This run uses the ASAP7 PDK with modified .lib files. The gates' delay, capacitance and power values were changed, so the results differ from those of the original ASAP7. The other PDK files (.lef, .gds, wire RC) are unchanged.

$ cat src/rtl/nanov_digit_alu_if.sv
// Operand/result bundle between the nanoV core and the digit-serial ALU.
// eq_out exists only when NANOV_ALU_EQ_EN is defined.
interface nanov_digit_alu_if #(
    parameter int XLEN    = 32,
    parameter int DIGIT_W = 4
);
    localparam int NDIG  = XLEN / DIGIT_W;
    localparam int IDX_W = (NDIG > 1) ? $clog2(NDIG) : 1;

    logic               start;
    logic [3:0]         op;
    logic [DIGIT_W-1:0] a;
    logic [DIGIT_W-1:0] b;
    logic               busy;
    logic               d_valid;
    logic [DIGIT_W-1:0] d;
    logic [IDX_W-1:0]   digit_idx;
    logic               done;
    logic               cmp_out;
    logic               cy_out;
`ifdef NANOV_ALU_EQ_EN
    logic               eq_out;
`endif

    modport master (
        output start, op, a, b,
`ifdef NANOV_ALU_EQ_EN
        input  eq_out,
`endif
        input  busy, d_valid, d, digit_idx, done, cmp_out, cy_out
    );

    modport slave (
        input  start, op, a, b,
`ifdef NANOV_ALU_EQ_EN
        output eq_out,
`endif
        output busy, d_valid, d, digit_idx, done, cmp_out, cy_out
    );
endinterface

$ cat src/rtl/nanov_digit_alu.sv
// Digit-serial ALU: XLEN-bit op, DIGIT_W bits per cycle, LSB digit first.
// Optional equality output enabled by NANOV_ALU_EQ_EN.
module nanov_digit_alu #(
    parameter int XLEN    = 32,
    parameter int DIGIT_W = 4
) (
    input  logic                clk,
    input  logic                rst,
    nanov_digit_alu_if.slave    bus
);
    localparam int NDIG  = XLEN / DIGIT_W;
    localparam int IDX_W = (NDIG > 1) ? $clog2(NDIG) : 1;

    // state | meaning
    // IDLE  | waiting for start; digit 0 is consumed in the start cycle
    // RUN   | consuming digits 1..NDIG-1 on consecutive cycles
    typedef enum logic {S_IDLE, S_RUN} state_t;

    state_t             r_state, w_state_nxt;
    logic [IDX_W-1:0]   r_cnt, w_cnt_nxt;
    logic               r_carry, w_carry_nxt;
    logic [3:0]         r_op, w_op_nxt;
    logic               r_busy, w_busy_nxt;
    logic               r_d_valid, w_d_valid_nxt;
    logic [DIGIT_W-1:0] r_d, w_d_nxt;
    logic [IDX_W-1:0]   r_idx, w_idx_nxt;
    logic               r_done, w_done_nxt;
    logic               r_cmp, w_cmp_nxt;
    logic               r_cy, w_cy_nxt;

    logic               w_accept, w_consume, w_inv, w_cin, w_last;
    logic [3:0]         w_op;
    logic [DIGIT_W-1:0] w_b, w_res;
    logic [DIGIT_W:0]   w_sum;
    logic [IDX_W-1:0]   w_idx;

`ifdef NANOV_ALU_EQ_EN
    logic r_eq_acc, w_eq_acc_nxt;
    logic r_eq, w_eq_nxt;
    logic w_dig_eq;
`endif

    always_comb begin
        w_accept  = (r_state == S_IDLE) && bus.start;
        w_consume = w_accept || (r_state == S_RUN);
        w_op      = w_accept ? bus.op : r_op;
        w_inv     = w_op[1] | w_op[3];
        w_cin     = w_accept ? w_inv : r_carry;
        w_b       = w_inv ? ~bus.b : bus.b;
        w_sum     = {1'b0, bus.a} + {1'b0, w_b} + {{DIGIT_W{1'b0}}, w_cin};
        w_idx     = w_accept ? '0 : r_cnt;
        w_last    = w_consume && (w_idx == IDX_W'(NDIG - 1));

        case (w_op[2:0])
            3'b000:  w_res = w_sum[DIGIT_W-1:0];
            3'b111:  w_res = bus.a & bus.b;
            3'b110:  w_res = bus.a | bus.b;
            3'b100:  w_res = bus.a ^ bus.b;
            default: w_res = '0;
        endcase

        w_state_nxt = r_state;
        w_cnt_nxt   = r_cnt;
        w_carry_nxt = r_carry;
        w_op_nxt    = r_op;
        w_cmp_nxt   = r_cmp;
        w_cy_nxt    = r_cy;

        if (w_accept) begin
            w_op_nxt  = bus.op;
            w_cnt_nxt = IDX_W'(1);
            if (NDIG > 1)
                w_state_nxt = S_RUN;
        end else if (r_state == S_RUN) begin
            if (w_last) begin
                w_state_nxt = S_IDLE;
                w_cnt_nxt   = '0;
            end else begin
                w_cnt_nxt = r_cnt + IDX_W'(1);
            end
        end

        if (w_consume)
            w_carry_nxt = w_sum[DIGIT_W];

        // Signed less-than is N^V, which collapses to a^b'^carry_out at the MSB.
        if (w_last) begin
            w_cy_nxt = w_sum[DIGIT_W];
            case (w_op[2:0])
                3'b010:  w_cmp_nxt = bus.a[DIGIT_W-1] ^ w_b[DIGIT_W-1] ^ w_sum[DIGIT_W];
                3'b011:  w_cmp_nxt = ~w_sum[DIGIT_W];
                default: w_cmp_nxt = 1'b0;
            endcase
        end

        w_busy_nxt    = (w_state_nxt == S_RUN);
        w_d_valid_nxt = w_consume;
        w_d_nxt       = w_consume ? w_res : '0;
        w_idx_nxt     = w_consume ? w_idx : '0;
        w_done_nxt    = w_last;

`ifdef NANOV_ALU_EQ_EN
        w_dig_eq     = (bus.a == bus.b);
        w_eq_acc_nxt = r_eq_acc;
        w_eq_nxt     = r_eq;
        if (w_accept)
            w_eq_acc_nxt = w_dig_eq;
        else if (r_state == S_RUN)
            w_eq_acc_nxt = r_eq_acc & w_dig_eq;
        if (w_last)
            w_eq_nxt = (w_accept ? 1'b1 : r_eq_acc) & w_dig_eq;
`endif
    end

    always_ff @(posedge clk or posedge rst) begin
        if (rst) begin
            r_state   <= S_IDLE;
            r_cnt     <= '0;
            r_carry   <= 1'b0;
            r_op      <= '0;
            r_busy    <= 1'b0;
            r_d_valid <= 1'b0;
            r_d       <= '0;
            r_idx     <= '0;
            r_done    <= 1'b0;
            r_cmp     <= 1'b0;
            r_cy      <= 1'b0;
`ifdef NANOV_ALU_EQ_EN
            r_eq_acc  <= 1'b0;
            r_eq      <= 1'b0;
`endif
        end else begin
            r_state   <= w_state_nxt;
            r_cnt     <= w_cnt_nxt;
            r_carry   <= w_carry_nxt;
            r_op      <= w_op_nxt;
            r_busy    <= w_busy_nxt;
            r_d_valid <= w_d_valid_nxt;
            r_d       <= w_d_nxt;
            r_idx     <= w_idx_nxt;
            r_done    <= w_done_nxt;
            r_cmp     <= w_cmp_nxt;
            r_cy      <= w_cy_nxt;
`ifdef NANOV_ALU_EQ_EN
            r_eq_acc  <= w_eq_acc_nxt;
            r_eq      <= w_eq_nxt;
`endif
        end
    end

    assign bus.busy      = r_busy;
    assign bus.d_valid   = r_d_valid;
    assign bus.d         = r_d;
    assign bus.digit_idx = r_idx;
    assign bus.done      = r_done;
    assign bus.cmp_out   = r_cmp;
    assign bus.cy_out    = r_cy;
`ifdef NANOV_ALU_EQ_EN
    assign bus.eq_out    = r_eq;
`endif
endmodule

$ cat src/flat_wrapper.sv
// flat-port wrapper written by rule: the top's interface ports become plain ports
module nanov_digit_alu_flat 
#(
    parameter int XLEN    = 32,
    parameter int DIGIT_W = 4
)
  (clk, rst, bus_start, bus_op, bus_a, bus_b, bus_busy, bus_d_valid, bus_d, bus_digit_idx, bus_done, bus_cmp_out, bus_cy_out);
  nanov_digit_alu_if #(.XLEN(XLEN), .DIGIT_W(DIGIT_W)) bus_i ();
  input  logic clk;
  input  logic rst;
  input wire logic [$bits(bus_i.start)-1:0] bus_start;
  input wire logic [$bits(bus_i.op)-1:0] bus_op;
  input wire logic [$bits(bus_i.a)-1:0] bus_a;
  input wire logic [$bits(bus_i.b)-1:0] bus_b;
  output wire logic [$bits(bus_i.busy)-1:0] bus_busy;
  output wire logic [$bits(bus_i.d_valid)-1:0] bus_d_valid;
  output wire logic [$bits(bus_i.d)-1:0] bus_d;
  output wire logic [$bits(bus_i.digit_idx)-1:0] bus_digit_idx;
  output wire logic [$bits(bus_i.done)-1:0] bus_done;
  output wire logic [$bits(bus_i.cmp_out)-1:0] bus_cmp_out;
  output wire logic [$bits(bus_i.cy_out)-1:0] bus_cy_out;
  assign bus_i.start = bus_start;
  assign bus_i.op = bus_op;
  assign bus_i.a = bus_a;
  assign bus_i.b = bus_b;
  assign bus_busy = bus_i.busy;
  assign bus_d_valid = bus_i.d_valid;
  assign bus_d = bus_i.d;
  assign bus_digit_idx = bus_i.digit_idx;
  assign bus_done = bus_i.done;
  assign bus_cmp_out = bus_i.cmp_out;
  assign bus_cy_out = bus_i.cy_out;
  nanov_digit_alu #(.XLEN(XLEN), .DIGIT_W(DIGIT_W)) u_core (.clk(clk), .rst(rst), .bus(bus_i));
endmodule
$ cat config.mk
export PLATFORM = asap7
export DESIGN_NAME = nanov_digit_alu_flat
export DESIGN_NICKNAME = d
export VERILOG_FILES = /design/src/rtl/nanov_digit_alu_if.sv /design/src/rtl/nanov_digit_alu.sv /design/src/flat_wrapper.sv
export SDC_FILE = /design/constraint.sdc
export NUM_CORES = 1
export LEC_CHECK = 0
export BC_NLDM_LIB_FILES = /design/modified/asap7sc7p5t_AO_RVT_FF_nldm_211120.lib /design/modified/asap7sc7p5t_INVBUF_RVT_FF_nldm_220122.lib /design/modified/asap7sc7p5t_OA_RVT_FF_nldm_211120.lib /design/modified/asap7sc7p5t_SIMPLE_RVT_FF_nldm_211120.lib /design/modified/asap7sc7p5t_SEQ_RVT_FF_nldm_220123.lib
export BUFFER_PORTS_ARGS = -buffer_cell BUFx2_ASAP7_75t_R
export CAP_MARGIN = 20
export CORE_ASPECT_RATIO = 0.9
export CORE_MARGIN = 0.75
export CORE_UTILIZATION = 50
export CORNER = BC
export DETAILED_ROUTE_END_ITERATION = 8
export GPL_ROUTABILITY_DRIVEN = 0
export PLACE_DENSITY = 0.8
export SLEW_MARGIN = 20
export SYNTH_ARGS = -nofsm -noshare
export SYNTH_HDL_FRONTEND = slang
export SYNTH_SLANG_ARGS = --single-unit
$ cat constraint.sdc
# times in ps, capacitances in fF
create_clock -name clk -period 380 [get_ports clk]
set_input_delay 38 -clock clk [delete_from_list [all_inputs] [get_ports clk]]
set_output_delay 38 -clock clk [all_outputs]
set_load 5 [all_outputs]
$ cat asap7_excerpts/config.mk
# Excerpt of asap7/config.mk
# A value set with ?= is a default, which the design's own settings replace.
export DONT_USE_CELLS          = *x1p*_ASAP7* *xp*_ASAP7*
export DONT_USE_CELLS          += SDF* ICG*
export PLACE_DENSITY ?= 0.60
export MIN_ROUTING_LAYER       ?= M2
export MIN_CLK_ROUTING_LAYER   ?= M4
export MAX_ROUTING_LAYER       ?= M7
$ cat asap7_excerpts/tech.lef
# Excerpt of asap7/lef/asap7_tech_1x_201209.lef
LAYER M2
  TYPE ROUTING ;
  DIRECTION HORIZONTAL ;
  WIDTH 0.018 ;
  PITCH 0.045 0.036 ;
END M2
LAYER M3
  TYPE ROUTING ;
  DIRECTION VERTICAL ;
  PITCH 0.036 ;
  WIDTH 0.018 ;
END M3
LAYER M4
  TYPE ROUTING ;
  DIRECTION HORIZONTAL ;
  PITCH 0.048 ;
  WIDTH 0.024 ;
END M4
LAYER M5
  TYPE ROUTING ;
  DIRECTION VERTICAL ;
  PITCH 0.048 ;
  WIDTH 0.024 ;
END M5
LAYER M6
  TYPE ROUTING ;
  DIRECTION HORIZONTAL ;
  PITCH 0.064 ;
  WIDTH 0.032 ;
END M6
LAYER M7
  TYPE ROUTING ;
  DIRECTION VERTICAL ;
  PITCH 0.064 ;
  WIDTH 0.032 ;
  TYPE ROUTING ;
  DIRECTION VERTICAL ;
END M7
# Excerpt of asap7/lef/asap7sc7p5t_28_R_1x_220121a.lef
SITE asap7sc7p5t
  CLASS CORE ;
  SIZE 0.054 BY 0.270 ;
END asap7sc7p5t
$ cat asap7_excerpts/setRC.tcl
# Excerpt of asap7/setRC.tcl
# kohm/um and fF/um, for estimates until the routed wires are extracted.
set_layer_rc -layer M2 -resistance 4.62311E-02 -capacitance 1.84542E-01
set_layer_rc -layer M3 -resistance 3.63251E-02 -capacitance 1.53955E-01
set_layer_rc -layer M4 -resistance 2.03083E-02 -capacitance 1.89434E-01
set_layer_rc -layer M5 -resistance 1.93005E-02 -capacitance 1.71593E-01
set_layer_rc -layer M6 -resistance 1.18619E-02 -capacitance 1.76146E-01
set_layer_rc -layer M7 -resistance 1.25311E-02 -capacitance 1.47030E-01
set_wire_rc -signal -resistance 3.23151E-02 -capacitance 1.73323E-01
set_wire_rc -clock -resistance 5.13971E-02 -capacitance 1.44549E-01
$ cat asap7_excerpts/modified/cells.lib
/* modified .lib (not the original values) */
/* Excerpt of the modified library that the flow read. It holds, for a selection of cell families,
   the type with the most total area after synthesis of run 1. Some cells of the worst setup path
   after layout of run 1 are included. Some of that path's arcs have their delay table, with only
   the index points near the path's slews and loads. Where several tables fit an arc's edges, the
   slowest sets its delay; tables that set no delay on this path are left out. Further tables are
   examples, with their first few index points only. All files have the units and conditions of the
   first. Everything else is left out. */
/* /design/modified/asap7sc7p5t_AO_RVT_FF_nldm_211120.lib (modified) */
library (asap7sc7p5t_AO_RVT_FF_nldm_211120) {
  delay_model : table_lookup;
  capacitive_load_unit (1,ff);
  leakage_power_unit : "1pW";
  time_unit : "1ps";
  voltage_unit : "1V";
  nom_voltage : 0.77;
  lu_table_template (delay_template_7x7_x1) {
    variable_1 : input_net_transition;
    variable_2 : total_output_net_capacitance;
  }
  power_lut_template (power_template_7x7_x1) {
    variable_1 : input_transition_time;
    variable_2 : total_output_net_capacitance;
  }
  cell (AO21x1_ASAP7_75t_R) {
    area : 0.08748;
    leakage_power () {
      value : 162.39;
    }
    pin (Y) {
      direction : output;
      function : "(A1 * A2) + (B)";
      internal_power () {
        related_pin : "B";
        when : "(!A1 * !A2)";
        rise_power (power_template_7x7_x1) {
          index_1 ("5, 10");
          index_2 ("0.72, 1.44");
          values ( \
            "0.0834572, 0.0873834", \
            "0.0794499, 0.0826807" \
          );
        }
      }
    }
    pin (A1) {
      direction : input;
      capacitance : 0.651008;
      rise_capacitance : 0.651008;
      fall_capacitance : 0.642177;
    }
    pin (A2) {
      direction : input;
      capacitance : 0.665882;
      rise_capacitance : 0.665882;
      fall_capacitance : 0.665701;
    }
    pin (B) {
      direction : input;
      capacitance : 0.666186;
      rise_capacitance : 0.658159;
      fall_capacitance : 0.666186;
    }
  }
  cell (AOI21x1_ASAP7_75t_R) {
    area : 0.11664;
    pin (Y) {
      direction : output;
      function : "(!A1 * !B) + (!A2 * !B)";
      timing () {
        related_pin : "B";
        timing_sense : negative_unate;
        timing_type : combinational;
        when : "(A1 * !A2)";
        cell_rise (delay_template_7x7_x1) {
          index_1 ("5, 10");
          index_2 ("1.44, 2.88");
          values ( \
            "11.6485, 16.2717", \
            "13.484, 18.0796" \
          );
        }
      }
    }
    pin (A1) {
      direction : input;
      capacitance : 1.30178;
      rise_capacitance : 1.28444;
      fall_capacitance : 1.30178;
    }
    pin (A2) {
      direction : input;
      capacitance : 1.14426;
      rise_capacitance : 1.14328;
      fall_capacitance : 1.14426;
    }
    pin (B) {
      direction : input;
      capacitance : 1.3037;
      rise_capacitance : 1.3037;
      fall_capacitance : 1.30109;
    }
  }
}
/* /design/modified/asap7sc7p5t_INVBUF_RVT_FF_nldm_220122.lib (modified) */
library (asap7sc7p5t_INVBUF_RVT_FF_nldm_211120) {
  lu_table_template (delay_template_7x7_x1) {
    variable_1 : input_net_transition;
    variable_2 : total_output_net_capacitance;
  }
  power_lut_template (power_template_7x7_x1) {
    variable_1 : input_transition_time;
    variable_2 : total_output_net_capacitance;
  }
  cell (BUFx6f_ASAP7_75t_R) {
    area : 0.1458;
    leakage_power () {
      value : 532.297;
    }
    pin (Y) {
      direction : output;
      function : "A";
      timing () {
        related_pin : "A";
        timing_sense : positive_unate;
        timing_type : combinational;
        cell_rise (delay_template_7x7_x1) {
          index_1 ("5, 10, 20");
          index_2 ("2.88, 5.76, 11.52");
          values ( \
            "11.7386, 13.5222, 16.6066", \
            "13.393, 15.1676, 18.2252", \
            "16.0549, 17.8501, 20.9209" \
          );
        }
      }
    }
    pin (A) {
      direction : input;
      capacitance : 1.21318;
      rise_capacitance : 1.21318;
      fall_capacitance : 1.20995;
    }
  }
  cell (INVx1_ASAP7_75t_R) {
    area : 0.04374;
    leakage_power () {
      value : 65.8847;
    }
    pin (Y) {
      direction : output;
      function : "!A";
      timing () {
        related_pin : "A";
        timing_sense : negative_unate;
        timing_type : combinational;
        cell_rise (delay_template_7x7_x1) {
          index_1 ("5, 10, 20");
          index_2 ("0.72, 1.44");
          values ( \
            "4.68473, 6.46604", \
            "6.01789, 7.98289", \
            "7.90457, 10.5147" \
          );
        }
      }
      internal_power () {
        related_pin : "A";
        rise_power (power_template_7x7_x1) {
          index_1 ("5, 10, 20");
          index_2 ("0.72, 1.44");
          values ( \
            "0.190459, 0.196155", \
            "0.183379, 0.186808", \
            "0.185852, 0.187192" \
          );
        }
      }
    }
    pin (A) {
      direction : input;
      capacitance : 0.519624;
      rise_capacitance : 0.519595;
      fall_capacitance : 0.519624;
    }
  }
}
/* /design/modified/asap7sc7p5t_OA_RVT_FF_nldm_211120.lib (modified) */
library (asap7sc7p5t_OA_RVT_FF_nldm_211120) {
  lu_table_template (delay_template_7x7_x1) {
    variable_1 : input_net_transition;
    variable_2 : total_output_net_capacitance;
  }
  cell (OA21x2_ASAP7_75t_R) {
    area : 0.10206;
    leakage_power () {
      value : 246.257;
    }
    pin (Y) {
      direction : output;
      function : "(A1 * B) + (A2 * B)";
    }
    pin (A1) {
      direction : input;
      capacitance : 0.593623;
      rise_capacitance : 0.585715;
      fall_capacitance : 0.593623;
    }
    pin (A2) {
      direction : input;
      capacitance : 0.62255;
      rise_capacitance : 0.62255;
      fall_capacitance : 0.622484;
    }
    pin (B) {
      direction : input;
      capacitance : 0.610868;
      rise_capacitance : 0.610868;
      fall_capacitance : 0.604082;
    }
  }
  cell (OAI22x1_ASAP7_75t_R) {
    area : 0.1458;
    pin (Y) {
      direction : output;
      function : "(!A1 * !A2) + (!B1 * !B2)";
      timing () {
        related_pin : "B1";
        timing_sense : negative_unate;
        timing_type : combinational;
        when : "(A1 * A2 * !B2)";
        cell_rise (delay_template_7x7_x1) {
          index_1 ("5, 10, 20");
          index_2 ("0.72, 1.44, 2.88");
          values ( \
            "9.80554, 11.8242, 15.8291", \
            "11.0743, 13.1039, 17.1294", \
            "13.2666, 15.5145, 19.6357" \
          );
        }
      }
    }
    pin (A1) {
      direction : input;
      capacitance : 1.14973;
      rise_capacitance : 1.13404;
      fall_capacitance : 1.14973;
    }
    pin (A2) {
      direction : input;
      capacitance : 1.28178;
      rise_capacitance : 1.28178;
      fall_capacitance : 1.28086;
    }
    pin (B1) {
      direction : input;
      capacitance : 1.06021;
      rise_capacitance : 1.05889;
      fall_capacitance : 1.06021;
    }
    pin (B2) {
      direction : input;
      capacitance : 1.19929;
      rise_capacitance : 1.19929;
      fall_capacitance : 1.1835;
    }
  }
}
/* /design/modified/asap7sc7p5t_SIMPLE_RVT_FF_nldm_211120.lib (modified) */
library (asap7sc7p5t_SIMPLE_RVT_FF_nldm_250407) {
  lu_table_template (delay_template_7x7) {
    variable_1 : input_net_transition;
    variable_2 : total_output_net_capacitance;
  }
  cell (AND3x1_ASAP7_75t_R) {
    area : 0.08748;
    cell_leakage_power : 62.5478;
    leakage_power () {
      value : 62.5478;
    }
    pin (Y) {
      direction : output;
      function : "(A * B * C)";
      timing () {
        related_pin : "A";
        timing_sense : positive_unate;
        timing_type : combinational;
        cell_rise (delay_template_7x7) {
          index_1 ("5, 10");
          index_2 ("0.72, 1.44, 2.88");
          values ( \
            "20.524, 23.8597, 29.5556", \
            "22.1603, 25.4774, 31.1644" \
          );
        }
      }
    }
    pin (A) {
      direction : input;
      capacitance : 0.56839;
      rise_capacitance : 0.567607;
      fall_capacitance : 0.56839;
    }
    pin (B) {
      direction : input;
      capacitance : 0.532829;
      rise_capacitance : 0.532829;
      fall_capacitance : 0.52311;
    }
    pin (C) {
      direction : input;
      capacitance : 0.561513;
      rise_capacitance : 0.561513;
      fall_capacitance : 0.551126;
    }
  }
  cell (FAx1_ASAP7_75t_R) {
    area : 0.20412;
    cell_leakage_power : 237.051;
    leakage_power () {
      value : 237.051;
    }
    pin (CON) {
      direction : output;
      function : "(!A * !B) + (!A * !CI) + (!B * !CI)";
      timing () {
        related_pin : "CI";
        timing_sense : negative_unate;
        timing_type : combinational;
        when : "(A * !B)";
        cell_fall (delay_template_7x7) {
          index_1 ("10, 20, 40");
          index_2 ("1.44, 2.88, 5.76");
          values ( \
            "17.2078, 23.8428, 36.92", \
            "20.5415, 27.1947, 40.3156", \
            "25.9999, 33.8199, 47.153" \
          );
        }
      }
    }
    pin (SN) {
      direction : output;
      function : "(A * B * !CI) + (A * !B * CI) + (!A * B * CI) + (!A * !B * !CI)";
    }
    pin (A) {
      direction : input;
      capacitance : 1.98198;
      rise_capacitance : 1.98198;
      fall_capacitance : 1.98016;
    }
    pin (B) {
      direction : input;
      capacitance : 2.17472;
      rise_capacitance : 2.17155;
      fall_capacitance : 2.17472;
    }
    pin (CI) {
      direction : input;
      capacitance : 1.60175;
      rise_capacitance : 1.59957;
      fall_capacitance : 1.60175;
    }
  }
  cell (NAND2x1_ASAP7_75t_R) {
    area : 0.08748;
    cell_leakage_power : 146.046;
    leakage_power () {
      value : 146.046;
    }
    pin (Y) {
      direction : output;
      function : "(!A) + (!B)";
    }
    pin (A) {
      direction : input;
      capacitance : 0.917133;
      rise_capacitance : 0.917133;
      fall_capacitance : 0.888513;
    }
    pin (B) {
      direction : input;
      capacitance : 0.918467;
      rise_capacitance : 0.917099;
      fall_capacitance : 0.918467;
    }
  }
  cell (NAND2x2_ASAP7_75t_R) {
    area : 0.1458;
    pin (Y) {
      direction : output;
      function : "(!A) + (!B)";
      timing () {
        related_pin : "A";
        timing_sense : negative_unate;
        timing_type : combinational;
        cell_rise (delay_template_7x7) {
          index_1 ("20, 40");
          index_2 ("1.44, 2.88, 5.76, 11.52");
          values ( \
            "15.1592, 18.1721, 23.271, 32.8786", \
            "20.308, 24.1827, 30.8317, 41.5611" \
          );
        }
      }
    }
    pin (A) {
      direction : input;
      capacitance : 1.78423;
      rise_capacitance : 1.78423;
      fall_capacitance : 1.73076;
    }
    pin (B) {
      direction : input;
      capacitance : 1.8885;
      rise_capacitance : 1.88526;
      fall_capacitance : 1.8885;
    }
  }
  cell (NOR2x1_ASAP7_75t_R) {
    area : 0.08748;
    cell_leakage_power : 68.3506;
    leakage_power () {
      value : 68.3506;
    }
    pin (Y) {
      direction : output;
      function : "(!A * !B)";
      timing () {
        related_pin : "B";
        timing_sense : negative_unate;
        timing_type : combinational;
        cell_fall (delay_template_7x7) {
          index_1 ("20, 40, 80");
          index_2 ("0.72, 1.44");
          values ( \
            "12.1582, 15.7686", \
            "15.3404, 20.0333", \
            "19.55, 25.7244" \
          );
        }
      }
    }
    pin (A) {
      direction : input;
      capacitance : 0.947813;
      rise_capacitance : 0.915893;
      fall_capacitance : 0.947813;
    }
    pin (B) {
      direction : input;
      capacitance : 0.960645;
      rise_capacitance : 0.960645;
      fall_capacitance : 0.95894;
    }
  }
  cell (OR3x1_ASAP7_75t_R) {
    area : 0.08748;
    cell_leakage_power : 131.052;
    leakage_power () {
      value : 131.052;
    }
    pin (Y) {
      direction : output;
      function : "(A) + (B) + (C)";
      timing () {
        related_pin : "C";
        timing_sense : positive_unate;
        timing_type : combinational;
        cell_fall (delay_template_7x7) {
          index_1 ("20, 40, 80");
          index_2 ("2.88, 5.76, 11.52");
          values ( \
            "30.8987, 38.7352, 53.2449", \
            "33.8226, 41.7698, 56.3349", \
            "38.2953, 46.4142, 61.1108" \
          );
        }
      }
    }
    pin (A) {
      direction : input;
      capacitance : 0.673306;
      rise_capacitance : 0.673306;
      fall_capacitance : 0.672041;
    }
    pin (B) {
      direction : input;
      capacitance : 0.631583;
      rise_capacitance : 0.619504;
      fall_capacitance : 0.631583;
    }
    pin (C) {
      direction : input;
      capacitance : 0.665656;
      rise_capacitance : 0.652158;
      fall_capacitance : 0.665656;
    }
  }
  cell (TIEHIx1_ASAP7_75t_R) {
    area : 0.04374;
    cell_leakage_power : 1.01187;
    leakage_power () {
      value : 1.01187;
    }
    pin (H) {
      direction : output;
      function : "1";
    }
  }
  cell (XNOR2x2_ASAP7_75t_R) {
    area : 0.16038;
    cell_leakage_power : 194.5;
    leakage_power () {
      value : 194.5;
    }
    pin (Y) {
      direction : output;
      function : "(A * B) + (!A * !B)";
      timing () {
        related_pin : "B";
        timing_sense : negative_unate;
        timing_type : combinational;
        when : "!A";
        cell_fall (delay_template_7x7) {
          index_1 ("20, 40, 80");
          index_2 ("1.44, 2.88");
          values ( \
            "32.6511, 35.7083", \
            "35.7697, 38.7989", \
            "40.1352, 43.1415" \
          );
        }
      }
    }
    pin (A) {
      direction : input;
      capacitance : 0.909082;
      rise_capacitance : 0.903697;
      fall_capacitance : 0.909082;
    }
    pin (B) {
      direction : input;
      capacitance : 0.852046;
      rise_capacitance : 0.852046;
      fall_capacitance : 0.771302;
    }
  }
}
/* /design/modified/asap7sc7p5t_SEQ_RVT_FF_nldm_220123.lib (modified) */
library (asap7sc7p5t_SEQ_RVT_FF_nldm_220123) {
  lu_table_template (delay_template_7x7) {
    variable_1 : input_net_transition;
    variable_2 : total_output_net_capacitance;
  }
  power_lut_template (passive_power_template_7x1) {
    variable_1 : input_transition_time;
  }
  cell (DFFASRHQNx1_ASAP7_75t_R) {
    area : 0.37908;
    leakage_power () {
      value : 293.633;
    }
    pin (QN) {
      direction : output;
      function : "IQN";
      timing () {
        related_pin : "CLK";
        timing_sense : non_unate;
        timing_type : rising_edge;
        cell_rise (delay_template_7x7) {
          index_1 ("20, 40");
          index_2 ("1.44, 2.88, 5.76");
          values ( \
            "42.4737, 48.014, 57.2091", \
            "46.2041, 51.7459, 60.9403" \
          );
        }
      }
    }
    pin (CLK) {
      direction : input;
      capacitance : 0.538373;
      rise_capacitance : 0.538373;
      fall_capacitance : 0.538165;
      internal_power () {
        when : "(!D * !RESETN * !SETN * !QN)";
        rise_power (passive_power_template_7x1) {
          index_1 ("5, 10");
          values ( \
            "0.277635, 0.273618" \
          );
        }
      }
    }
    pin (D) {
      direction : input;
      capacitance : 0.667069;
      rise_capacitance : 0.667069;
      fall_capacitance : 0.663947;
    }
    pin (RESETN) {
      direction : input;
      capacitance : 0.859113;
      rise_capacitance : 0.859113;
      fall_capacitance : 0.856324;
    }
    pin (SETN) {
      direction : input;
      capacitance : 1.24597;
      rise_capacitance : 1.24346;
      fall_capacitance : 1.24597;
    }
    ff (IQN,IQNN) {
      clear : "!SETN";
      clocked_on : "CLK";
      next_state : "!D";
      preset : "!RESETN";
    }
  }
}
# results with the modified .lib
# Word level (Yosys, flattened, before mapping)
# Cells that the tools add are included.
[word_totals] reg_bits=20 output_inout_bits=12 elab_cells=47
[op_classes] addsub=3 n_reduce_logical=5 n_bitwise=9 muxes=14 n_eq_ne=6
[ops] operator="one-hot mux 4 bit (4 select lines)" n=1
[ops] operator="two-way mux 3 bit" n=5
[ops] operator="== test 3 bit, second input constant" n=4
[ops] operator="two-way mux 4 bit" n=3
[ops] operator="== test 3 x 2 -> 1 bit, second input constant" n=2
[ops] operator="adder 4 x 4 -> 5 bit" n=1
[ops] operator="adder 5 x 1 -> 5 bit" n=1
[ops] operator="AND 4 bit" n=1
[ops] operator="two-way mux 1 bit" n=4
[ops] operator="NOT 4 bit" n=1
[ops] operator="bitwise OR 4 bit" n=1
[ops] operator="bitwise XOR 4 bit" n=1
[ops] operator="adder 3 x 1 -> 3 bit, second input constant" n=1
[ops] operator="zero test 3 bit" n=1
[ops] operator="logical AND 1 bit" n=2
[ops] operator="NOT 1 bit" n=2
[ops] operator="one-hot mux 1 bit (2 select lines)" n=1
[ops] operator="nonzero test 2 bit" n=1
[ops] operator="bitwise XOR 1 bit" n=2
[ops] operator="logical OR 1 bit" n=1
[ops] operator="bitwise OR 1 bit" n=1

# Depth between registers and ports, before layout
# Gate-level depths: netlist of run 1.
[depth] depth_word=9 depth_mapped=12 ltp_nobuf=11

# Worst setup path before layout of run 1
# Ideal clock, no wire load.
[synth_path] path_kind="reg2reg" from="reg u_core.r_state" to="reg u_core.r_cmp (netlist: u_core.bus.cmp_out)" arrival_time_ps=308.1 path_stages_with_launch=13 slack_ps=57.2 setup_ps=14.7 n_path_buf=1 path_cell_list="DFFASRHQNx1 BUFx6f NAND2x2 OR3x1 NAND2x2 XNOR2x2 FAx1 NOR2x1 MAJx2 AOI21x1 FAx1 XOR2x2 OAI22x1"
[synth_between] elab_chain_len=9 elab_cells_between_ends=18 classes_between="2 x add/sub; 3 x eq/ne; 5 x mux; 5 x bitwise; 3 x reduce/logical"
[synth_rtl] item="from (decl)" line_no="nanov_digit_alu.sv:19" source="state_t r_state, w_state_nxt;"
[synth_rtl] item="from (signal assigned)" line_no="nanov_digit_alu.sv:133" source="r_state <= w_state_nxt;"
[synth_rtl] item="NOT 1 bit" line_no="nanov_digit_alu.sv:44" source="w_accept = (r_state == S_IDLE) && bus.start;"
[synth_rtl] item="logical AND 1 bit" line_no="nanov_digit_alu.sv:44"
[synth_rtl] item="two-way mux 4 bit" line_no="nanov_digit_alu.sv:46" source="w_op = w_accept ? bus.op : r_op;"
[synth_rtl] item="bitwise OR 1 bit" line_no="nanov_digit_alu.sv:47" source="w_inv = w_op[1] | w_op[3];"
[synth_rtl] item="two-way mux 4 bit" line_no="nanov_digit_alu.sv:49" source="w_b = w_inv ? ~bus.b : bus.b;"
[synth_rtl] item="adder 4 x 4 -> 5 bit" line_no="nanov_digit_alu.sv:50" source="w_sum = {1'b0, bus.a} + {1'b0, w_b} + {{DIGIT_W{1'b0}}, w_cin};"
[synth_rtl] item="adder 5 x 1 -> 5 bit" line_no="nanov_digit_alu.sv:50"
[synth_rtl] item="bitwise XOR 1 bit or NOT 1 bit (tied branches)" line_no="nanov_digit_alu.sv:90, nanov_digit_alu.sv:91"
[synth_rtl] item="one-hot mux 1 bit (2 select lines)" line_no="nanov_digit_alu.sv:89" source="case (w_op[2:0])"
[synth_rtl] item="to (signal assigned)" line_no="nanov_digit_alu.sv:142" source="r_cmp <= w_cmp_nxt;"
[synth_rtl] item="to (decl)" line_no="nanov_digit_alu.sv:28" source="logic r_cmp, w_cmp_nxt;"
# Parallel ways exist; a longest one is shown, timed or not.
# A chain may end at the register's enable or synchronous reset.

# Worst setup path after layout of run 1
# Same ends and word-level chain as after synthesis.

# Cells and area after synthesis of run 1, for the excerpt's cell types
[synth_cell_usage] lib_cell="DFFASRHQNx1" n=20 area_um2=7.582
[synth_cell_usage] lib_cell="INVx1" n=29 area_um2=1.268
[synth_cell_usage] lib_cell="AO21x1" n=13 area_um2=1.137
[synth_cell_usage] lib_cell="XNOR2x2" n=6 area_um2=0.962
[synth_cell_usage] lib_cell="AND3x1" n=9 area_um2=0.787
[synth_cell_usage] lib_cell="NAND2x1" n=8 area_um2=0.700
[synth_cell_usage] lib_cell="FAx1" n=3 area_um2=0.612
[synth_cell_usage] lib_cell="AOI21x1" n=5 area_um2=0.583
[synth_cell_usage] lib_cell="OA21x2" n=5 area_um2=0.510
[synth_cell_usage] lib_cell="NOR2x1" n=5 area_um2=0.437
[synth_cell_usage] lib_cell="OR3x1" n=4 area_um2=0.350
[synth_cell_usage] lib_cell="BUFx6f" n=2 area_um2=0.292
[synth_cell_usage] lib_cell="NAND2x2" n=2 area_um2=0.292
[synth_cell_usage] lib_cell="OAI22x1" n=1 area_um2=0.146
[synth_cell_usage] lib_cell="TIEHIx1" n=1 area_um2=0.044
[synth_cell_usage] lib_cell="other types (13)" n=23 area_um2=2.581
[synth_cell_usage] lib_cell="total" n=136 area_um2=18.283

# Worst setup path after layout of run 1, arc by arc
# Loads are pin plus wire capacitance. Wire resistance can move a delay away from a plain table lookup.
[layout_launch] path_kind="reg2reg" launch_clk_at_ps=36.4
[layout_arcs] lib_cell="DFFASRHQNx1" pins="CLK->QN" edge_in_out="rise->rise" input_wire_delay_ps=0.0 input_transition_ps=29.3 load_fF=2.68 arc_delay_ps=48.9
[layout_arcs] lib_cell="NAND2x2" pins="A->Y" edge_in_out="rise->fall" input_wire_delay_ps=0.2 input_transition_ps=25.1 load_fF=11.08 arc_delay_ps=23.4
[layout_arcs] lib_cell="OR3x1" pins="C->Y" edge_in_out="fall->fall" input_wire_delay_ps=1.7 input_transition_ps=38.7 load_fF=3.36 arc_delay_ps=34.8
[layout_arcs] lib_cell="NAND2x2" pins="A->Y" edge_in_out="fall->rise" input_wire_delay_ps=0.4 input_transition_ps=23.9 load_fF=3.77 arc_delay_ps=20.9
[layout_arcs] lib_cell="XNOR2x2" pins="B->Y" edge_in_out="rise->fall" input_wire_delay_ps=0.3 input_transition_ps=24.3 load_fF=2.23 arc_delay_ps=34.9
[layout_arcs] lib_cell="FAx1" pins="B->CON" edge_in_out="fall->rise" input_wire_delay_ps=0.1 input_transition_ps=12.7 load_fF=2.64 arc_delay_ps=30.3
[layout_arcs] lib_cell="NOR2x1" pins="B->Y" edge_in_out="rise->fall" input_wire_delay_ps=0.2 input_transition_ps=50.0 load_fF=1.18 arc_delay_ps=19.6
[layout_arcs] lib_cell="MAJx2" pins="C->Y" edge_in_out="fall->fall" input_wire_delay_ps=0.1 input_transition_ps=22.7 load_fF=1.46 arc_delay_ps=26.4
[layout_arcs] lib_cell="AOI21x1" pins="B->Y" edge_in_out="fall->rise" input_wire_delay_ps=0.2 input_transition_ps=9.8 load_fF=1.75 arc_delay_ps=14.4
[layout_arcs] lib_cell="FAx1" pins="CI->CON" edge_in_out="rise->fall" input_wire_delay_ps=0.2 input_transition_ps=20.5 load_fF=3.51 arc_delay_ps=30.1
[layout_arcs] lib_cell="XOR2x2" pins="A->Y" edge_in_out="fall->fall" input_wire_delay_ps=0.4 input_transition_ps=47.2 load_fF=1.17 arc_delay_ps=35.1
[layout_arcs] lib_cell="OAI22x1" pins="B1->Y" edge_in_out="fall->rise" input_wire_delay_ps=0.1 input_transition_ps=10.8 load_fF=0.77 arc_delay_ps=11.4
[layout_capture] arrival_time_ps=370.4 t_required_ps=406.6 slack_ps=36.3

# results with the modified .lib
==> run metrics, run 1 <==
status finished, final reports clean; logic gate share of total power ~60%; fin nets around 200; critical path buffer and inverter count 0; unique cell type count in the Yosys netlist 28; critical path's slowest cell DFFASRHQNx1; P_sw 203 uW; via count 1,286; Hold Crit Start bus_op[2]; unrepaired setup endpoints after global routing no; DRC errors left 0; PortBufs 26; Clock Tree Buf Depth 2; CTS tree done; first-pass GRT wire length 517 um; Routed Antenna Nets 0; total wire length approximately 300 um; Ant. Diodes 0; Setup TNS Final 0 ps; Die Ht 7.24 um; final setup violation count 0; most frequent cells in the layout INVx1 (29), BUFx2 (29), DFFASRHQNx1 (20), TIEHIx1 (20), AO21x1 (13); die width 7.87 um; sequential element share of the synthesized area about two fifths; Die ar. approximately 57 um^2; Sequential Power Share 30.4%; GRT Util Overall 7.09%; DRT iter0 DRCs 11; Reg area 7.58 um^2; Critical path origin u_core.r_state; Critical Path RT just over 400 ps; share of layout cells above drive strength 1 30.8%; PD cells 19,400 nW/um^2; row cnt 21; Initial Util 51.0%; fin util 61.9%; # fillers 190; FMAX 2910 MHz; Worst setup SP type flip-flop; worst-skew pair later-pin latency 36 ps; Yosys reg bits 20; Avg WL per Cell 1.33 um; number of CTS-inserted buffers 3; Peak VDD IR approximately 0.0047 V; Root Buffer BUFx2; vias in the first global route 1,243; final worst-path cycle share 90.5%; largest net degree at the start of global routing 21; crit path cell chain NAND2x2 -> OR3x1 -> NAND2x2 -> XNOR2x2 -> FAx1 -> NOR2x1 -> MAJx2 -> AOI21x1 -> FAx1 -> XOR2x2 -> OAI22x1; Slew @ Worst Pin 118 ps; Vias/cell 5.74; R2R Path Start u_core.r_state; clk slew on worst S/H paths 29 ps; worst hold path class in -> reg; depth of the CTS H-tree 1; post-CTS resize count 0; Post-Synthesis Cells 136; Layout area overhead 21.3%; kind of critical path reg -> reg; area of the multi-input gates 8.86 um^2; Critical Path Fanout Max 12; Post-CTS Setup Inserts 0; CTS sink count 20; cell family with most CP delay simple AND/OR/NAND/NOR gates; Design Area, Final 22.2 um^2; Pre-antenna DRT Iters 2; Synth Area per Inst 0.134 um^2; max incr delay on CP 49 ps; Pint approximately 230 uW; io pins 27; Leak 18.2 nW; Worst Path Arrival 370 ps; final hold vios 0; dpl hpwl 248 um; Synth Cell Area 18.3 um^2; Min Clock Period, post-route between 300 and 400 ps; placed instance area 21.9 um^2; Slew HR 63.1%; Worst setup EP type flip-flop; Slew Viols, Final 0; Yosys warnings 1; Sw Ratio 47.1%; cts hold-fix bufs 0; GRT overflow 0; power share of the clock group 8.6%; Max Clock Skew about 2.7 ps; core area 35.8 um^2; Max Cap Viol 0
==> flip-flops by register name, indices dropped and copies added, names as in the netlist <==
register and cells:
u_core.bus.cmp_out 1, u_core.bus.cy_out 1, u_core.bus.d 4, u_core.bus.d_valid 1
u_core.bus.digit_idx 3, u_core.bus.done 1, u_core.r_carry 1, u_core.r_cnt 3
u_core.r_op 4, u_core.r_state 1
==> area by class of cell <==
cell class	instances	share of cell area, %
clock buffer	3	0.986
clock inverter	1	0.394
multi-input combinational	81	40.0
timing repair buffer	27	8.94
sequential	20	34.2
tap	42	5.52
inverter	30	6.05
tie	20	3.94
==> power groups by stage <==
stage                     logic (mW)  registers [mW]  clock network [mW]
after global routing           0.276           0.133              0.0392
after floorplan                0.233           0.129                   0
after detailed placement       0.264           0.133                   0
final                          0.263           0.131              0.0369
after CTS                      0.264           0.131              0.0373
after global placement         0.258           0.132                   0
==> final timing paths <==
path	to	cells past startpoint	slack, ps
max	u_core.bus.cmp_out	11	36
min	u_core.r_op[2]	2	19
max reg2reg	u_core.bus.cmp_out	11	36
min reg2reg	u_core.bus.cmp_out	1	38
max in group asynchronous	u_core.r_cnt[0]	2	333
min in group asynchronous	u_core.bus.digit_idx[1]	2	25
==> cells in the mapped netlist (all sizes together) <==
library cell,count,area (um^2)
INV,30,1.34
DFFASRHQN,20,7.58
AO21,13,1.14
NAND2,10,0.991
AND3,9,0.787
AND2,6,0.525
XNOR2,6,0.962
AOI21,5,0.583
NOR2,5,0.437
OA21,5,0.510
AO32,4,0.467
BUF,4,0.452
OR3,4,0.350
FA,3,0.612
NOR3,2,0.321
XOR2,2,0.321
MAJ,1,0.131
NAND3,1,0.160
OA211,1,0.117
OAI21,1,0.117
OAI22,1,0.146
OR2,1,0.0875
OR4,1,0.102
TIEHI,1,0.0437
==> through the flow <==
stage	power (mW)	hold slack, ps	worst slack [ps]	instances
floorplan	0.362	35.5	57.2	155
global placement	0.390	37.2	39.3	220
detailed placement	0.397	37.9	30.7	220
CTS	0.432	18.6	37.6	224
global route	0.448	17.5	24.9	224
finish	0.431	18.9	36.3	224
==> cells by family after synthesis <==
group,Yosys count,synth area share [%]
simple gates,39,20.6
buf+inv,34,9.81
compound gates,30,16.8
flops,20,41.5
other cells,1,0.239
xor+xnor,8,7.02
fa+ha+maj,4,4.07
==> metal layers <==
metal	wire, um	global-route usage [%]	vias to the layer above
M7	0	0	-
M6	0	0	0
M5	9	1.69	0
M4	31	2.34	16
M3	161	15.4	84
M2	97	15.1	689
M1	-	-	497
Power figures use the tool's default switching activity.
==> run 2, diff against run 1 <==
PLACE_DENSITY = 0.72   (was 0.8)
# results with the modified .lib
==> run 2 against run 1 <==
Combinational power about the same. Worst setup slack improved by 1.3 ps. Clock power decreased by 1%. Clock-buffer cell count unchanged. Die area unchanged. Register-to-register slack about the same. Final area unchanged. Via count decreased by 0.62%. Power decreased by 0.46%. Sequential cell count unchanged. Largest power group unchanged. Critical path depth unchanged.
==> run metrics, run 2 (same netlist as run 1, synthesis figures left out) <==
status finished, final reports clean; total wire length 292 um; number of CTS-inserted buffers 3; largest net degree at the start of global routing 21; final setup violation count 0; total power draw roughly 430 uW; Ant. Diodes 0; Worst setup SP type flip-flop; routed wl M4 30 um; cts hold-fix bufs 0; Worst setup EP type flip-flop; Initial Util 51.0%; max incr delay on CP 48 ps; worst hold path class in -> reg; final hold vios 0; core area 35.8 um^2; FMAX just under 3000 MHz; Die ar. approximately 57 um^2; Worst Reg-to-Reg Cells 11; wl on M2 102 um; die width about 7.9 um; cell family with most CP delay simple AND/OR/NAND/NOR gates; first-pass GRT wire length 498 um; PortBufs 26; Post-CTS Setup Inserts 0; via count 1,278; final worst-path cycle share 90.1%; critical path's slowest cell DFFASRHQNx1; r2r setup slk ~38 ps; worst-skew pair later-pin latency about 36 ps; Setup TNS Final 0 ps; R2R Path Start u_core.r_state; Worst Path Arrival approximately 370 ps; depth of the CTS H-tree 1; Max Clock Skew 3.66 ps; vias in the first global route 1,208; Slew HR 63.8%; Slew Viols, Final 0; fin nets 201; Routed Antenna Nets 0; Layout area overhead 21.3%; dpl hpwl 239 um; post-CTS resize count 0; share of layout cells above drive strength 1 between 30 and 40%; Die Ht 7.24 um; Peak VDD IR 0.00465 V; GRT overflow 0; CTS tree done; clk slew on worst S/H paths 30 ps; hold path depth 2; Clock Tree Buf Depth 2; crit path cell chain NAND2x2 -> OR3x1 -> NAND2x2 -> XNOR2x2 -> FAx1 -> NOR2x1 -> MAJx2 -> AOI21x1 -> FAx1 -> XOR2x2 -> OAI22x1; reg2reg end u_core.bus.cmp_out; io pins 27; kind of critical path reg -> reg; Hold Path Sink u_core.r_op[3]; Hold Crit Start bus_op[3]; Pre-antenna DRT Iters 2; critical path buffer and inverter count 0; Root Buffer BUFx2; GRT Util Overall 6.94%; unrepaired setup endpoints after global routing no; DRT iter0 DRCs 60; Slew @ Worst Pin 116 ps; Leak 18.2 nW; Min Clock Period, post-route 342 ps; DRC errors left 0; Critical Path RT 406 ps; CTS sink count 20; M3 routed WL 152 um; Avg WL per Cell 1.30 um; PD cells 19,400 nW/um^2; row cnt 21; most frequent cells in the layout INVx1 (29), BUFx2 (29), DFFASRHQNx1 (20), TIEHIx1 (20), AO21x1 (13); Critical Path Fanout Max 12; Vias/cell 5.71; fin util approximately three fifths; Max Cap Viol 0
run 2: cell counts in the layout (fill, tap and decap cells not counted):
No cell type changed its count.
run 2: layer usage:
| metal | GRT usage, % | up-vias | part of all wire (%) |
|---|---|---|---|
| M1 | - | 497 | - |
| M2 | 15.7 | 686 | 35 |
| M3 | 14.8 | 79 | 52 |
| M4 | 1.66 | 16 | 10 |
| M5 | 1.61 | 0 | 2.4 |
| M6 | 0 | 0 | 0 |
| M7 | 0 | - | 0 |
run 2: worst register-to-register path, stage by stage (launching register included):
cell and delay (ps):
DFFASRHQNx1 48, NAND2x2 24, OR3x1 36, NAND2x2 21, XNOR2x2 36, FAx1 31
NOR2x1 19, MAJx2 26, AOI21x1 14, FAx1 30, XOR2x2 35, OAI22x1 12
run 2: report_power, final:
part / switching (mW) / internal [mW]
logic: 0.153 / 0.109
clock network: 0.0265 / 0.00997
registers: 0.0222 / 0.109
total: 0.201 / 0.228
run 2: metrics by stage:
stage / hold slack, ps / setup slack [ps] / instance area [um^2] / instances
5_1_grt: 17.4 / 26.6 / 22.2 / 224
6_report: 18.6 / 37.6 / 22.2 / 224
3_5_place_dp: 38.3 / 31.6 / 21.9 / 220
4_1_cts: 18.6 / 37.9 / 22.2 / 224
2_1_floorplan: 35.5 / 57.2 / 19.1 / 155
3_3_place_gp: 37.1 / 39.0 / 21.9 / 220
run 2: worst max-delay path by stage:
| stage | slack, ps | depth (start not counted) | end | startpoint |
|---|---|---|---|---|
| floorplan | 57 | 12 | u_core.bus.cmp_out | u_core.r_state |
| global placement | 39 | 12 | u_core.bus.cmp_out | bus_start |
| detailed placement | 32 | 12 | u_core.bus.cmp_out | bus_start |
| CTS | 38 | 11 | u_core.bus.cmp_out | u_core.r_state |
| global route | 27 | 11 | u_core.bus.cmp_out | u_core.r_state |
| finish | 38 | 11 | u_core.bus.cmp_out | u_core.r_state |
run 2: cell type report:
cell class                 count  area, um^2
tap                           42        1.22
fill                         192        13.6
clock inverter                 1      0.0875
clock buffer                   3       0.219
timing repair buffer          27        1.98
inverter                      30        1.34
multi-input combinational     81        8.86
tie                           20       0.875
sequential                    20        7.58
==> run 3, diff against run 2 <==
CELL_PAD_IN_SITES_DETAIL_PLACEMENT = 1   (was unset)
CELL_PAD_IN_SITES_GLOBAL_PLACEMENT = 2   (was unset)
CORE_UTILIZATION = 36   (was 50)
PLACE_DENSITY = 0.79   (was 0.72)
# results with the modified .lib
==> run 3 against run 2 <==
Register-to-register slack better by 14 ps. Non-clock buffer count grew 1. Critical path type unchanged. Die area up 31%. Sequential cell count unchanged. Worst setup slack improved by 14 ps. Power up 0.63%. Via count decreased by 2.0%. Routed wire length grew 11%.
==> run metrics, run 3 (same netlist as run 1, synthesis figures left out) <==
Reg area 7.58 um^2; FMAX slightly above 3000 MHz; worst-skew pair later-pin latency 37 ps; total wire length 324 um; reg2reg end u_core.bus.cmp_out; DRC errors left 0; Max Clock Skew between 2 and 3 ps; core area 48.3 um^2; via count 1,252; fin util a little under half; final worst-path cycle share between 80% and 90%; Setup TNS Final 0 ps; Routed Antenna Nets 0; PortBufs 26; Hold Crit Start bus_op[3]; Ant. Diodes 0; post-CTS resize count 0; Slew Viols, Final 0; dpl hpwl 273 um; Clock Tree Buf Depth 2; CTS sink count 20; io pins 27; PD cells around 19,000 nW/um^2; CTS tree done; Max Cap Viol 0; Slew @ Worst Pin 117 ps; Worst Reg-to-Reg Cells 11; cts hold-fix bufs 0; final hold vios 0; GRT Util Overall 5.88%; Die Ht 8.26 um; placed instance area about 22 um^2; number of CTS-inserted buffers 3; R2R Path Start u_core.r_state; Worst setup EP type flip-flop; Slew HR 63.5%; largest net degree at the start of global routing 21; final setup violation count 0; status finished, final reports clean; Post-CTS Setup Inserts 0; share of layout cells above drive strength 1 31.1%; Worst Path Arrival 353 ps; Initial Util a little under two fifths; Critical Path Fanout Max 4; Min Clock Period, post-route 329 ps; first-pass GRT wire length 550 um; most frequent cells in the layout INVx1 (29), BUFx2 (29), DFFASRHQNx1 (20), TIEHIx1 (20), AO21x1 (13); r2r setup slk 51 ps; Design Area, Final 22.4 um^2; Hold Path Sink u_core.r_op[3]; Final Non-Filler Cells 231; GRT overflow 0; clk slew on worst S/H paths about 28 ps; area of the multi-input gates 8.86 um^2; Worst setup SP type flip-flop; Die ar. 74.4 um^2; Pre-antenna DRT Iters 2; Root Buffer BUFx2; # fillers 334; die width around 9.0 um; Vias/cell roughly 5.4; depth of the CTS H-tree 1; unrepaired setup endpoints after global routing no; Cells after DPL roughly 230; DRT iter0 DRCs 43; Avg WL per Cell 1.40 um; fin nets around 200; Peak VDD IR 0.00289 V; Layout area overhead 22.7%; hold path depth 2; Critical Path RT around 400 ps; kind of critical path reg -> reg; row cnt 24; worst hold path class in -> reg; Leak 18.5 nW; vias in the first global route 1,316
==> run 3: cell types whose count changed in the layout (fill, tap and decap cells not counted) <==
cell | previous run | this run
BUFx3 | 1 | 2
==> run 3: through the flow <==
step,setup slack (ps),power (mW),hold WS [ps]
global route,38.1,0.453,16.6
finish,51.1,0.432,19.1
CTS,50.5,0.436,18.3
floorplan,57.2,0.362,35.5
global placement,51.9,0.395,37.3
detailed placement,45.2,0.400,37.8
==> run 3: routing by layer <==
metal	track usage, %	up-vias	wire, um
M1	-	499	-
M2	13.1	689	129
M3	11.7	50	158
M4	2.57	14	30
M5	1.18	0	6
M6	0	0	0
M7	0	-	0
==> run 3: area by class of cell <==
type,count,area share (%)
clock buffers,3,0.975
clock inverters,1,0.390
inverters,30,5.98
multi-input cells,81,39.5
flip-flops and latches,20,33.8
well taps,48,6.24
tie cells,20,3.90
repair buffers,28,9.23
==> run 3: where the power goes <==
group	total, mW	switching [mW]	internal (mW)	leakage [nW]
logic	0.265	0.154	0.110	14.5
registers	0.131	0.0223	0.109	3.59
clock network	0.0364	0.0265	0.00992	0.398
total	0.432	0.203	0.229	18.5
==> run 3: worst max-delay path by stage <==
stage,startpoint,end,slack (ps),cells past startpoint
finish,u_core.r_state,u_core.bus.cmp_out,51,11
global route,u_core.r_state,u_core.bus.cmp_out,38,11
detailed placement,bus_start,u_core.bus.cmp_out,45,12
CTS,u_core.r_state,u_core.bus.cmp_out,51,11
floorplan,u_core.r_state,u_core.bus.cmp_out,57,12
global placement,bus_start,u_core.bus.cmp_out,52,12
==> run 3: critical path, stage by stage (launching register included) <==
cell         delay (ps)
DFFASRHQNx1          49
NAND2x2              13
OR3x1                31
NAND2x2              21
XNOR2x2              35
FAx1                 30
NOR2x1               19
MAJx2                26
AOI21x1              14
FAx1                 29
XOR2x2               35
OAI22x1              11
